**config.mk**
```make
export PLATFORM = ihp-sg13g2
export DESIGN_NAME = pc_redirect_unit_flat
export DESIGN_NICKNAME = d
export VERILOG_FILES = /design/src/rtl/pc_redirect_unit_pkg.sv /design/src/rtl/pc_redirect_unit_if.sv /design/src/rtl/pc_redirect_unit_flush_counter.sv /design/src/rtl/pc_redirect_unit.sv /design/src/flat_wrapper.sv
export SDC_FILE = /design/constraint.sdc
export NUM_CORES = 1
export LEC_CHECK = 0
export ABC_AREA = 1
export BUFFER_PORTS_ARGS = -buffer_cell sg13g2_buf_2
export CELL_PAD_IN_SITES_DETAIL_PLACEMENT = 0
export CELL_PAD_IN_SITES_GLOBAL_PLACEMENT = 1
export CORE_MARGIN = 30
export CORE_UTILIZATION = 42
export CTS_CLUSTER_SIZE = 5
export DETAILED_ROUTE_END_ITERATION = 10
export GPL_TIMING_DRIVEN = 0
export PLACE_DENSITY = 0.91
export SLEW_MARGIN = 20
export SYNTH_ARGS = -nofsm -noshare
export SYNTH_HDL_FRONTEND = slang
export SYNTH_SLANG_ARGS = --single-unit
```
**constraint.sdc**
```tcl
create_clock -name clk -period 3.8 [get_ports clk]
set_input_delay 0.57 -clock clk [delete_from_list [all_inputs] [get_ports clk]]
set_output_delay 0.57 -clock clk [all_outputs]
set_load 0.01 [all_outputs]
```
**src/rtl/pc_redirect_unit_pkg.sv**
```systemverilog
// Shared types and constants for the PC / fetch-redirect stage.
package pc_redirect_unit_pkg;

  typedef enum logic [1:0] {PR_IDLE, PR_RUN, PR_HOLD, PR_FLUSH} pr_state_t;

  localparam int unsigned INSTR_BYTES = 4;

endpackage

```
**src/rtl/pc_redirect_unit_if.sv**
```systemverilog
// Fetch request handshake between the PC stage (master) and instruction memory (slave).
interface pc_redirect_unit_if #(
  parameter int unsigned AW = 32
);
  logic          fetch_valid;
  logic          fetch_ready;
  logic [AW-1:0] pc;

  modport master (output fetch_valid, output pc, input fetch_ready);
  modport slave  (input fetch_valid, input pc, output fetch_ready);
endinterface

```
**src/rtl/pc_redirect_unit_flush_counter.sv**
```systemverilog
// Down-counter of remaining wrong-path slots after a redirect; load wins over decrement.
module pc_redirect_unit_flush_counter #(
  parameter int unsigned FlushCycles = 2,
  localparam int unsigned CntW = $clog2(FlushCycles + 1)
) (
  input  logic clk,
  input  logic rst_n,
  input  logic load_i,
  input  logic dec_i,
  output logic zero_o
);
  localparam logic [CntW-1:0] LoadVal = CntW'(FlushCycles - 1);

  logic [CntW-1:0] cnt_q, cnt_d;

  always_comb begin
    cnt_d = cnt_q;
    if (load_i) begin
      cnt_d = LoadVal;
    end else if (dec_i && (cnt_q != '0)) begin
      cnt_d = cnt_q - CntW'(1);
    end
  end

  always_ff @(posedge clk or negedge rst_n) begin
    if (!rst_n) begin
      cnt_q <= '0;
    end else begin
      cnt_q <= cnt_d;
    end
  end

  assign zero_o = (cnt_q == '0);
endmodule

```
**src/rtl/pc_redirect_unit.sv**
```systemverilog
// PC holder and fetch-redirect FSM; squashes wrong-path slots after taken jumps.
// Optional PC_REDIRECT_STATS_EN adds saturating taken_count / flush_count outputs.
module pc_redirect_unit
  import pc_redirect_unit_pkg::*;
#(
  parameter int unsigned   AW           = 32,
  parameter logic [AW-1:0] RESET_PC     = '0,
  parameter int unsigned   FLUSH_CYCLES = 2
) (
  input  logic               clk,
  input  logic               rst_n,
  pc_redirect_unit_if.master fetch_if,
  input  logic               stall,
  input  logic               jump_uncond,
  input  logic               jump_cond_true,
  input  logic [AW-1:0]      jump_target,
  output logic               flush_if_id,
  output logic               flush_id_ex,
  output logic               redirect_busy
`ifdef PC_REDIRECT_STATS_EN
  ,
  output logic [31:0]        taken_count,
  output logic [31:0]        flush_count
`endif
);
  localparam logic [AW-1:0] PcStep    = AW'(INSTR_BYTES);
  localparam logic [AW-1:0] AlignMask = ~AW'(INSTR_BYTES - 1);

  pr_state_t     state_q, state_d;
  logic [AW-1:0] pc_q, pc_d;
  logic          valid_q, valid_d;
  logic          req_valid, req_done;
  logic          accept;
  logic          cnt_load, cnt_dec, cnt_zero;

  // Jumps are ignored in IDLE: nothing has been fetched yet, so there is no wrong path.
  assign accept   = (jump_uncond | jump_cond_true) & (state_q != PR_IDLE);
  assign req_done = req_valid & fetch_if.fetch_ready;

  pc_redirect_unit_flush_counter #(
    .FlushCycles (FLUSH_CYCLES)
  ) u_flush_counter (
    .clk    (clk),
    .rst_n  (rst_n),
    .load_i (cnt_load),
    .dec_i  (cnt_dec),
    .zero_o (cnt_zero)
  );

  always_ff @(posedge clk or negedge rst_n) begin
    if (!rst_n) begin
      state_q <= PR_IDLE;
      pc_q    <= RESET_PC;
      valid_q <= 1'b0;
    end else begin
      state_q <= state_d;
      pc_q    <= pc_d;
      valid_q <= valid_d;
    end
  end

  always_comb begin
    state_d  = state_q;
    pc_d     = pc_q;
    valid_d  = valid_q;
    cnt_load = 1'b0;
    cnt_dec  = 1'b0;
    if (state_q == PR_IDLE) begin
      valid_d = 1'b1;
      state_d = PR_RUN;
    end else if (accept) begin
      pc_d     = jump_target & AlignMask;
      valid_d  = 1'b1;
      cnt_load = 1'b1;
      state_d  = fetch_if.fetch_ready ? PR_FLUSH : PR_HOLD;
    end else begin
      if (req_done) begin
        pc_d = pc_q + PcStep;
      end
      case (state_q)
        PR_HOLD: begin
          if (req_done) state_d = PR_FLUSH;
        end
        PR_FLUSH: begin
          cnt_dec = req_done;
          if (cnt_zero) state_d = PR_RUN;
        end
        default: ;
      endcase
    end
  end

  always_comb begin
    req_valid     = valid_q;
    flush_if_id   = 1'b0;
    flush_id_ex   = 1'b0;
    redirect_busy = (state_q == PR_HOLD) || (state_q == PR_FLUSH);
    // A decode stall withdraws the sequential request; the PC is simply held.
    if ((state_q == PR_RUN) && stall) begin
      req_valid = 1'b0;
    end
    if (accept) begin
      flush_if_id = 1'b1;
      flush_id_ex = 1'b1;
    end else if ((state_q == PR_FLUSH) && !cnt_zero) begin
      flush_if_id = 1'b1;
    end
  end

  assign fetch_if.fetch_valid = req_valid;
  assign fetch_if.pc          = pc_q;

`ifdef PC_REDIRECT_STATS_EN
  logic [31:0] taken_cnt_q, flush_cnt_q;

  always_ff @(posedge clk or negedge rst_n) begin
    if (!rst_n) begin
      taken_cnt_q <= '0;
      flush_cnt_q <= '0;
    end else begin
      if (accept && (taken_cnt_q != '1)) taken_cnt_q <= taken_cnt_q + 32'd1;
      if (flush_if_id && (flush_cnt_q != '1)) flush_cnt_q <= flush_cnt_q + 32'd1;
    end
  end

  assign taken_count = taken_cnt_q;
  assign flush_count = flush_cnt_q;
`endif
endmodule

```
**src/flat_wrapper.sv**
```systemverilog
// flat-port wrapper written by rule: the top's interface ports become plain ports
module pc_redirect_unit_flat import pc_redirect_unit_pkg::*;
#(
  parameter int unsigned   AW           = 32,
  parameter logic [AW-1:0] RESET_PC     = '0,
  parameter int unsigned   FLUSH_CYCLES = 2
)
  (clk, rst_n, stall, jump_uncond, jump_cond_true, jump_target, flush_if_id, flush_id_ex, redirect_busy, fetch_if_fetch_valid, fetch_if_pc, fetch_if_fetch_ready);
  pc_redirect_unit_if #(.AW(AW)) fetch_if_i ();
  input  logic clk;
  input  logic rst_n;
  input  logic stall;
  input  logic jump_uncond;
  input  logic jump_cond_true;
  input  logic [AW-1:0] jump_target;
  output logic flush_if_id;
  output logic flush_id_ex;
  output logic redirect_busy;
  output wire logic [$bits(fetch_if_i.fetch_valid)-1:0] fetch_if_fetch_valid;
  output wire logic [$bits(fetch_if_i.pc)-1:0] fetch_if_pc;
  input wire logic [$bits(fetch_if_i.fetch_ready)-1:0] fetch_if_fetch_ready;
  assign fetch_if_fetch_valid = fetch_if_i.fetch_valid;
  assign fetch_if_pc = fetch_if_i.pc;
  assign fetch_if_i.fetch_ready = fetch_if_fetch_ready;
  pc_redirect_unit #(.AW(AW), .RESET_PC(RESET_PC), .FLUSH_CYCLES(FLUSH_CYCLES)) u_core (.clk(clk), .rst_n(rst_n), .fetch_if(fetch_if_i), .stall(stall), .jump_uncond(jump_uncond), .jump_cond_true(jump_cond_true), .jump_target(jump_target), .flush_if_id(flush_if_id), .flush_id_ex(flush_id_ex), .redirect_busy(redirect_busy));
endmodule
```
==> results of run 1 <==
## flip-flops by register name, indices dropped and copies added (netlist names)
| register | flops |
|---|---|
| u_core.state_q | 2 |
| u_core.valid_q | 1 |
| u_core.fetch_if.pc | 30 |
| u_core.u_flush_counter.cnt_q | 2 |
## layout make-up
cell class / count / area share (%)
plain buffers: 12 / 1.94
clock buffers: 9 / 2.85
clock inverters: 5 / 0.593
inverters: 39 / 4.62
multi-input cells: 173 / 35.8
flip-flops and latches: 35 / 37.4
tie cells: 2 / 0.316
repair buffers: 87 / 16.5
## synthesized netlist by cell type, types with 2 or more instances
master and n:
nand4_1 6, nor3_2 5, nor2_1 13, o21ai_1 46
nand2_1 34, a21oi_1 22, inv_1 39, a22oi_1 7
nand2b_1 6, xnor2_1 8, nor2b_1 2, dfrbpq_1 35
nand3_1 7, a21o_1 15, buf_1 11
## path summary, 6_finish.rpt
kind / from / depth (start not counted) / end / slack (ns)
min reg2reg: u_core.u_flush_counter.cnt_q[1] / 1 / u_core.u_flush_counter.cnt_q[1] / 0.29
min: u_core.u_flush_counter.cnt_q[1] / 1 / u_core.u_flush_counter.cnt_q[1] / 0.29
min in group asynchronous: rst_n / 2 / u_core.fetch_if.pc[25] / 0.67
max reg2reg: u_core.fetch_if.pc[2] / 15 / u_core.fetch_if.pc[30] / 0.91
max in group asynchronous: rst_n / 4 / u_core.fetch_if.pc[30] / 2.66
max: u_core.fetch_if.pc[2] / 15 / u_core.fetch_if.pc[30] / 0.91
## routing by layer
metal / part of all wire (%) / GRT usage, % / vias to the layer above
Metal5: 0 / 0 / -
Metal1: - / - / 1098
Metal2: 56 / 14.8 / 894
Metal3: 41 / 8.55 / 42
Metal4: 2.9 / 0.400 / 0
## power groups by stage
stage	clock, mW	combinational [mW]	sequential [mW]
floorplan	0	0.112	0.625
global placement	0	0.225	0.615
detailed placement	0	0.237	0.617
CTS	0.186	0.239	0.612
global route	0.201	0.263	0.618
finish	0.183	0.234	0.612
## kinds of logic after synthesis
kind of cell              Yosys count  share of synthesized area [%]
xor gates and xnor gates            8                           3.17
AOI/OAI and AO/OA                  90                           24.1
other                               1                          0.198
buffers and inverters              51                           8.21
and+or+nand+nor                    75                           17.6
DFF                                35                           46.7
==> flow_metrics.tcl, run 1 <==
set metrics [dict create \
    run_status "complete, no violations" \
    worst_pin_slew_ns 0.276 \
    crit_fanout 6 \
    finalNetCount 397 \
    post-cts-setup-buffer-count 0 \
    routed-via-count 2034 \
    share_seq_of_total_power_pct 59.5 \
    h_tree_depth 3 \
    critPathMostFrequentCell "nor3_2" \
    maxSlewHeadroom_pct 89.0 \
    drv_cap 0 \
    syn_to_final_growth_pct 25.1 \
    grt_pass1_wl_um 14700 \
    final_min_period_over_clock_period_pct 76.1 \
    number_of_hold_repair_buffers_added_at_the_cts_stage 0 \
    timing.setup.critical_path_class "register to register" \
    floorplan.core_area_um2 8450 \
    route.metal3.wl_um 4030 \
    metal2Wirelength_um 5510 \
    grt_start_max_net_pins 9 \
    final_critical_path_setup_slack_ns 0.909 \
    gpl_congestion 0.511 \
    post-route-min-period_ns 2.89 \
    slowest_stage "nand4_1" \
    net_sw_power_uw 263 \
    hold_class "register to register" \
    most-common-layout-cells "buf_2, o21ai_1, inv_1, dfrbpq_1, nand2_1" \
    cts_max_path_buffers 2 \
    p_clk_share_pct 17.8 \
    multi_input_gate_area_um2 1650 \
    wl_per_cell_um 27.1 \
    antennaDiodeCount 0 \
    initial_utilization_pct 43.4 \
    clock_tree_from_tritoncts "done" \
    number_of_library_cell_types_mapped_by_synthesis 19 \
    fin_hold_viols 0 \
    mappedNetlistArea_um2 3670 \
    dp.cells 348 \
    maxSlewViolCount 0 \
    dieHeight_um 153 \
    dieWidth_um 153 \
    finish.cell_count_without_fillers 362 \
    path_cells "nand3_1 -> nor3_2 -> nand4_1 -> nor3_2 -> nand4_1 -> nor3_2 -> nand4_1 -> nor3_2 -> nand4_1 -> nor3_2 -> nand2_1 -> nand2_1 -> nand3_1 -> nand2b_1 -> o21ai_1" \
    finalSetupViolations 0 \
    crit_required_ns 3.91 \
    antenna_found_initial 0 \
    synthCells 260 \
    cts-buffers-inserted 9 \
    cts_root_buf "buf_4" \
    layout.filler_cells 523 \
    overall_fraction_of_global_route_tracks_in_use_pct 5.76 \
    post-place-ws_ns 0.940 \
    finalCoreUtilization_pct 54.3 \
    timing.critical_path.slowest_cell_delay_ns 0.29 \
    placed_cell_area_um2 4430 \
    start_kind "register" \
    design.die.area_um2 23600 \
    wirelength_um 9820 \
    firstDrtPassIters 4 \
    std_cell_rows 24 \
    power.total_mw 1.03 \
    grt_overflow_total 0 \
    drv_fanout 0 \
    post-synth-top-area-cell "dfrbpq_1" \
    dr.first_iter.drc_count 140 \
    grt_setup_unrepaired "no" \
    setup.worst_path.end_class "register" \
    leakagePower_nw 256 \
    power.internal_uw 765 \
    power_density_nw_per_um2 224 \
    insertion_delay_ns 0.23 \
    synth_seq_cells 35 \
    clkSlewWorstSetupHoldPaths_ns 0.04 \
    routed_via_density 5.62 \
    design.portCount 74 \
    drcViolationCount 0 \
    cts.sink_count 35 \
    nWellTaps 0 \
    synth-warning-count 1 \
    i_o_buffers 69 \
    final_common_cell "buf_2" \
    route.metal4.wl_um 288 \
    postCtsResizedCells 0 \
    power.share.switching_pct 25.6 \
    comb_power_share_pct 22.7 \
    fin_worst_hold_slack_ns 0.291 \
    cpLargestDelayFamily "simple AND/OR/NAND/NOR gates" \
    fmaxAchievable_mhz 346 \
    drt.antenna.violating_nets 0 \
    register_area_um2 1710 \
    final_design_area_excluding_fillers_um2 4590 \
    clock_skew_ns 0.00707 \
    post_synth.cell_area_avg_um2 14.1 \
    post_route_cells_drive_above_1_share_pct 23.2 \
    seq_area_frac_synth_pct 46.7 \
    ys_top_cells_by_area "dfrbpq_1, o21ai_1, nand2_1" \
    synthDominantCellAreaShare_pct 46.7 \
    path_buf_inv 0 \
    power.ir.vdd_worst_v 0.00179 \
    first_global_vias 2121 \
    detailed_place_hpwl_um 8020 \
    synth_top_flop_cell "dfrbpq_1" \
    setup_total_negative_slack_ns 0 \
    arrival_ns 3.00 \
]
(Power assumes the default switching activity.)
==> run 2, diff against run 1 <==
ABC_AREA = 0   (was 1)
CORE_UTILIZATION = 40   (was 42)
PLACE_DENSITY = 0.85   (was 0.91)
clock period = 2.7 ns   (was 3.8 ns; I/O delays follow)
==> run 2 against run 1 <==
Effect of this change: sequential power increased by 32%; core utilization decreased by 3.6 points; area after synthesis increased by 9.8%; flip-flop and latch count unchanged; critical path type is now register to output port.
==> flow_metrics.tcl, run 2 <==
set metrics [dict create \
    clock_tree_from_tritoncts "done" \
    h_tree_depth 3 \
    leakagePower_nw 323 \
    grt_overflow_total 0 \
    finish.cell_count_without_fillers 387 \
    grtUsagemetal4_pct 0 \
    drv_fanout 0 \
    final_common_cell "buf_2" \
    crit_required_ns 2.30 \
    path_cells "buf_1 -> nor2_1 -> or2_1 -> buf_1 -> inv_1 -> buf_1 -> buf_1 -> buf_1 -> buf_1 -> buf_2" \
    antenna_found_initial 0 \
    design.die.area_um2 25700 \
    post-route-min-period_ns 2.29 \
    start_kind "register" \
    antennaDiodeCount 0 \
    finalSetupViolations 0 \
    floorplan.core_area_um2 9810 \
    power.total_mw 1.32 \
    grt.metal2_usage_pct 16.3 \
    post-cts-setup-buffer-count 0 \
    yosysMostFrequentCell "dfrbpq_1" \
    wl_per_cell_um 30.9 \
    timing.critical_path.slowest_cell_delay_ns 0.22 \
    syn_to_final_growth_pct 23.6 \
    ys_top_cells_by_area "dfrbpq_1, o21ai_1, nor2_1" \
    number_of_library_cell_types_mapped_by_synthesis 28 \
    maxSlewHeadroom_pct 86.0 \
    r2r_start "u_core.state_q[1]" \
    flip_flop_count_of_the_largest_register_after_layout 30 \
    initial_utilization_pct 41.1 \
    gpl_congestion 0.538 \
    arrival_ns 1.88 \
    slowest_stage "buf_1" \
    final_design_area_excluding_fillers_um2 4980 \
    synth_top_flop_cell "dfrbpq_1" \
    overall_fraction_of_global_route_tracks_in_use_pct 6.31 \
    most-common-layout-cells "buf_2, buf_1, dfrbpq_1, o21ai_1, nor2_1" \
    insertion_delay_ns 0.23 \
    postCtsResizedCells 0 \
    synth-warning-count 1 \
    clock_skew_ns 0.00549 \
    timing.setup.critical_path_class "register to output port" \
    holdCritStartpoint "u_core.u_flush_counter.cnt_q[1]" \
    design.portCount 74 \
    routed_via_density 6.46 \
    synthDominantCellAreaShare_pct 42.6 \
    hold_class "register to register" \
    cts_root_buf "buf_4" \
    dr.first_iter.drc_count 205 \
    grt.busiest_layer "Metal2" \
    cts-buffers-inserted 9 \
    drcViolationCount 0 \
    critPathMostFrequentCell "buf_1" \
    synth_seq_cells 35 \
    clkSlewWorstSetupHoldPaths_ns 0.04 \
    grt_pass1_wl_um 17800 \
    cts_max_path_buffers 2 \
    run_status "complete, no violations" \
    std_cell_rows 26 \
    fin_hold_viols 0 \
    crit_fanout 8 \
    routed-via-count 2500 \
    i_o_buffers 69 \
    cts.sink_count 35 \
    setup.worst_path.end_class "output port" \
    grt_setup_unrepaired "no" \
    dieWidth_um 160 \
    drt.antenna.violating_nets 0 \
    finalNetCount 422 \
    final_min_period_over_clock_period_pct 84.8 \
    dieHeight_um 160 \
    post_route_cells_drive_above_1_share_pct 20.9 \
    power_density_nw_per_um2 265 \
    power.ir.vdd_worst_v 0.00277 \
    wirelength_um 12000 \
    dp.cells 373 \
    finalCoreUtilization_pct 50.7 \
    nWellTaps 0 \
    seq_area_frac_synth_pct 42.6 \
    maxSlewViolCount 0 \
    firstDrtPassIters 4 \
    post-synth-top-area-cell "dfrbpq_1" \
    post_synth.cell_area_avg_um2 14.3 \
    grt_start_max_net_pins 9 \
    mappedNetlistArea_um2 4030 \
    drv_cap 0 \
    layout.filler_cells 594 \
    placed_cell_area_um2 4820 \
    number_of_hold_repair_buffers_added_at_the_cts_stage 0 \
    first_global_vias 2485 \
    fmaxAchievable_mhz 437 \
    worst_pin_slew_ns 0.351 \
    detailed_place_hpwl_um 9490 \
    cp-startpoint "u_core.state_q[1]" \
    grt_use_metal3_pct 9.71 \
    synthCells 281 \
    yosys-top-cells-count "dfrbpq_1, o21ai_1, nor2_1" \
    setup_total_negative_slack_ns 0 \
]
## run 2: final cells by class
| type | instances | area [µm²] | area share (%) |
|---|---|---|---|
| sequential | 35 | 1710 | 34.4 |
| timing repair buffer | 91 | 786 | 15.8 |
| clock buffer | 9 | 131 | 2.62 |
| clock inverter | 5 | 27.2 | 0.547 |
| tie | 2 | 14.5 | 0.292 |
| multi-input combinational | 210 | 2070 | 41.5 |
| buffer | 18 | 147 | 2.95 |
| inverter | 17 | 92.5 | 1.86 |
## run 2: where the power goes
group          internal, mW  total [mW]  switching (mW)
Combinational         0.106       0.253           0.147
Sequential            0.760       0.807          0.0474
Clock                 0.128       0.261           0.133
Total                 0.994        1.32           0.328
## run 2: logic make-up after synthesis
kind of cell | share of synthesized area (%)
and+or+nand+nor | 31.4
AOI/OAI and AO/OA | 19.0
buffers and inverters | 5.95
DFF | 42.6
muxes | 0.901
other | 0.180
## run 2: stage by stage
| stage | hold WS (ns) | setup WS (ns) |
|---|---|---|
| after floorplan | 0.269 | 1.26 |
| after global placement | 0.282 | 0.798 |
| after detailed placement | 0.289 | 0.570 |
| after CTS | 0.302 | 0.377 |
| after global routing | 0.328 | 0.265 |
| final | 0.299 | 0.410 |
## run 2: layer usage
metal | wire length, µm | vias to the layer above
Metal1 | - | 1248
Metal2 | 6330 | 1191
Metal3 | 5340 | 61
Metal4 | 297 | 0
Metal5 | 0 | -
## run 2: worst paths after layout
kind                       slack (ns)                               to  cells past startpoint
max                              0.41                      flush_id_ex                     10
min                              0.30  u_core.u_flush_counter.cnt_q[1]                      2
max reg2reg                      0.80           u_core.fetch_if.pc[18]                     10
min reg2reg                      0.30  u_core.u_flush_counter.cnt_q[1]                      2
max in group asynchronous        1.45            u_core.fetch_if.pc[7]                      4
min in group asynchronous        0.64           u_core.fetch_if.pc[27]                      2
## run 2: worst max-delay path: cells and delay by family (launching register included)
family | cells | cell delay (ns)
and+or+nand+nor | 2 | 0.28
DFF | 1 | 0.20
buffers and inverters | 8 | 1.18
==> run 3, diff against run 2 <==
clock period = 2.19 ns   (was 2.7 ns; I/O delays follow)
==> run 3 against run 2 <==
Effect of this change: sequential power grew 23%; core utilization is essentially flat; combinational power up 24%; first-iteration DRC count is 2.4% higher; critical path depth unchanged; design area barely moved; sequential share of layout area about the same; hold slack lost 0.028 ns; final cell count stayed put; worst setup slack got worse by 0.30 ns; global-route usage stayed put; die area unchanged; largest cell class unchanged; largest power group unchanged.
==> flow_metrics.tcl, run 3 (synthesized netlist as in run 2, its figures left out) <==
set metrics [dict create \
    routed-via-count 2504 \
    firstDrtPassIters 4 \
    antenna_found_initial 0 \
    post-place-ws_ns 0.208 \
    finalSetupViolations 0 \
    arrival_ns 1.75 \
    first_global_vias 2485 \
    insertion_delay_ns 0.23 \
    wl_per_cell_um 31.0 \
    path_cells "buf_1 -> nor2_1 -> or2_1 -> buf_1 -> inv_1 -> buf_1 -> buf_2 -> buf_1 -> buf_2 -> buf_2" \
    route.metal3.wl_um 5340 \
    setup.worst_path.end_class "output port" \
    cts_root_buf "buf_4" \
    layout.filler_cells 596 \
    drcViolationCount 0 \
    finish.cell_count_without_fillers 387 \
    grt_start_max_net_pins 9 \
    power.ir.vdd_worst_v 0.00372 \
    floorplan.core_area_um2 9810 \
    slowest_stage "nor2_1" \
    setup_total_negative_slack_ns 0 \
    post_route_cells_drive_above_1_share_pct 21.4 \
    design.die.area_um2 25700 \
    h_tree_depth 3 \
    routed_via_density 6.47 \
    wirelength_um 12000 \
    hold_class "input pin to register" \
    drv_cap 0 \
    crit_required_ns 1.86 \
    post-route-min-period_ns 2.08 \
    cts.sink_count 35 \
    clkSlewWorstSetupHoldPaths_ns 0.04 \
    cpLargestDelayFamily "buffers and inverters" \
    antennaDiodeCount 0 \
    route.metal4.wl_um 257 \
    path_buf_inv 8 \
    crit_fanout 8 \
    timing.critical_path.slowest_cell_delay_ns 0.25 \
    initial_utilization_pct 41.1 \
    timing.setup.critical_path_class "register to output port" \
    dr.first_iter.drc_count 210 \
    finalNetCount 422 \
    cts_max_path_buffers 2 \
    i_o_buffers 69 \
    grt_pass1_wl_um 17800 \
    nWellTaps 0 \
    dp.cells 373 \
    critPathMostFrequentCell "buf_1" \
    clock_skew_ns 0.00563 \
    most-common-layout-cells "buf_2, buf_1, dfrbpq_1, o21ai_1, nor2_1" \
    dieWidth_um 160 \
    detailed_place_hpwl_um 9490 \
    cts-buffers-inserted 9 \
    clock_tree_from_tritoncts "done" \
    fin_hold_viols 0 \
    final_common_cell "buf_2" \
    dieHeight_um 160 \
    run_status "complete, no violations" \
    register_area_um2 1710 \
    metal2Wirelength_um 6400 \
    overall_fraction_of_global_route_tracks_in_use_pct 6.31 \
    flip_flop_count_of_the_largest_register_after_layout 30 \
    grt_setup_unrepaired "no" \
    worst_pin_slew_ns 0.347 \
    drt.antenna.violating_nets 0 \
    gpl_congestion 0.538 \
    maxSlewViolCount 0 \
    drv_fanout 0 \
    maxSlewHeadroom_pct 86.2 \
    std_cell_rows 26 \
    syn_to_final_growth_pct 23.7 \
    start_kind "register" \
    design.portCount 74 \
    fmaxAchievable_mhz 481 \
    multi_input_gate_area_um2 2070 \
    final_min_period_over_clock_period_pct 94.9 \
    final_critical_path_setup_slack_ns 0.112 \
    grt_overflow_total 0 \
    power_density_nw_per_um2 327 \
    leakagePower_nw 322 \
]
==> run 3: final cells by class <==
class | instances | share of cell area, %
Clock inverter | 5 | 0.546
Timing Repair Buffer | 91 | 15.8
Buffer | 18 | 2.95
Tie cell | 2 | 0.291
Inverter | 17 | 1.86
Multi-Input combinational cell | 210 | 41.5
Clock buffer | 9 | 2.62
Sequential cell | 35 | 34.4
==> run 3: metrics by stage <==
step / util [%] / hold slack, ns / power [mW] / cell area, µm²
floorplan: - / 0.269 / 1.15 / 4040
detailed placement: 49.1 / 0.289 / 1.32 / 4820
global placement: 47.5 / 0.282 / 1.29 / 4660
CTS: 50.8 / 0.262 / 1.64 / 4980
finish: 50.8 / 0.271 / 1.63 / 4980
global route: 50.8 / 0.256 / 1.70 / 4980
==> run 3: worst paths after layout <==
kind                                                 startpoint                              end  slack [ns]  depth (start not counted)
worst max-delay path                          u_core.state_q[1]                      flush_id_ex        0.11                         10
worst max register to register                u_core.state_q[1]           u_core.fetch_if.pc[18]        0.28                         10
worst min register to register  u_core.u_flush_counter.cnt_q[1]  u_core.u_flush_counter.cnt_q[1]        0.30                          2
worst min-delay path                            jump_target[29]           u_core.fetch_if.pc[29]        0.27                          3
max in group asynchronous                                 rst_n            u_core.fetch_if.pc[7]        1.02                          4
min in group asynchronous                                 rst_n           u_core.fetch_if.pc[27]        0.56                          2
==> run 3: power breakdown <==
part / switching (mW) / total [mW] / internal [mW]
sequential: 0.0584 / 0.995 / 0.937
clock: 0.166 / 0.323 / 0.157
combinational: 0.182 / 0.313 / 0.131
total: 0.406 / 1.63 / 1.23
==> run 3: layer usage <==
layer,vias up,global-route usage [%],share of wire (%)
Metal5,-,0,0
Metal4,0,0,2.1
Metal3,61,9.71,45
Metal2,1196,16.3,53
Metal1,1247,-,-
==> run 3: what timing repair did <==
| action | in CTS | in global routing |
|---|---|---|
| setup buffers | 0 | 0 |
| resized for setup | 1 | 1 |
| endpoints found under the hold margin | 0 | 0 |
| pin swaps | 0 | 0 |
| endpoints found under the setup margin | 1 | 1 |
| hold buffers | 0 | 0 |
==> run 3: worst register-to-register path, delay by kind of cell, from the launching register on <==
kind,cells,stage delay (ns)
flip-flops,1,0.19
buffers and inverters,6,0.97
AND/OR/NAND/NOR,4,0.61
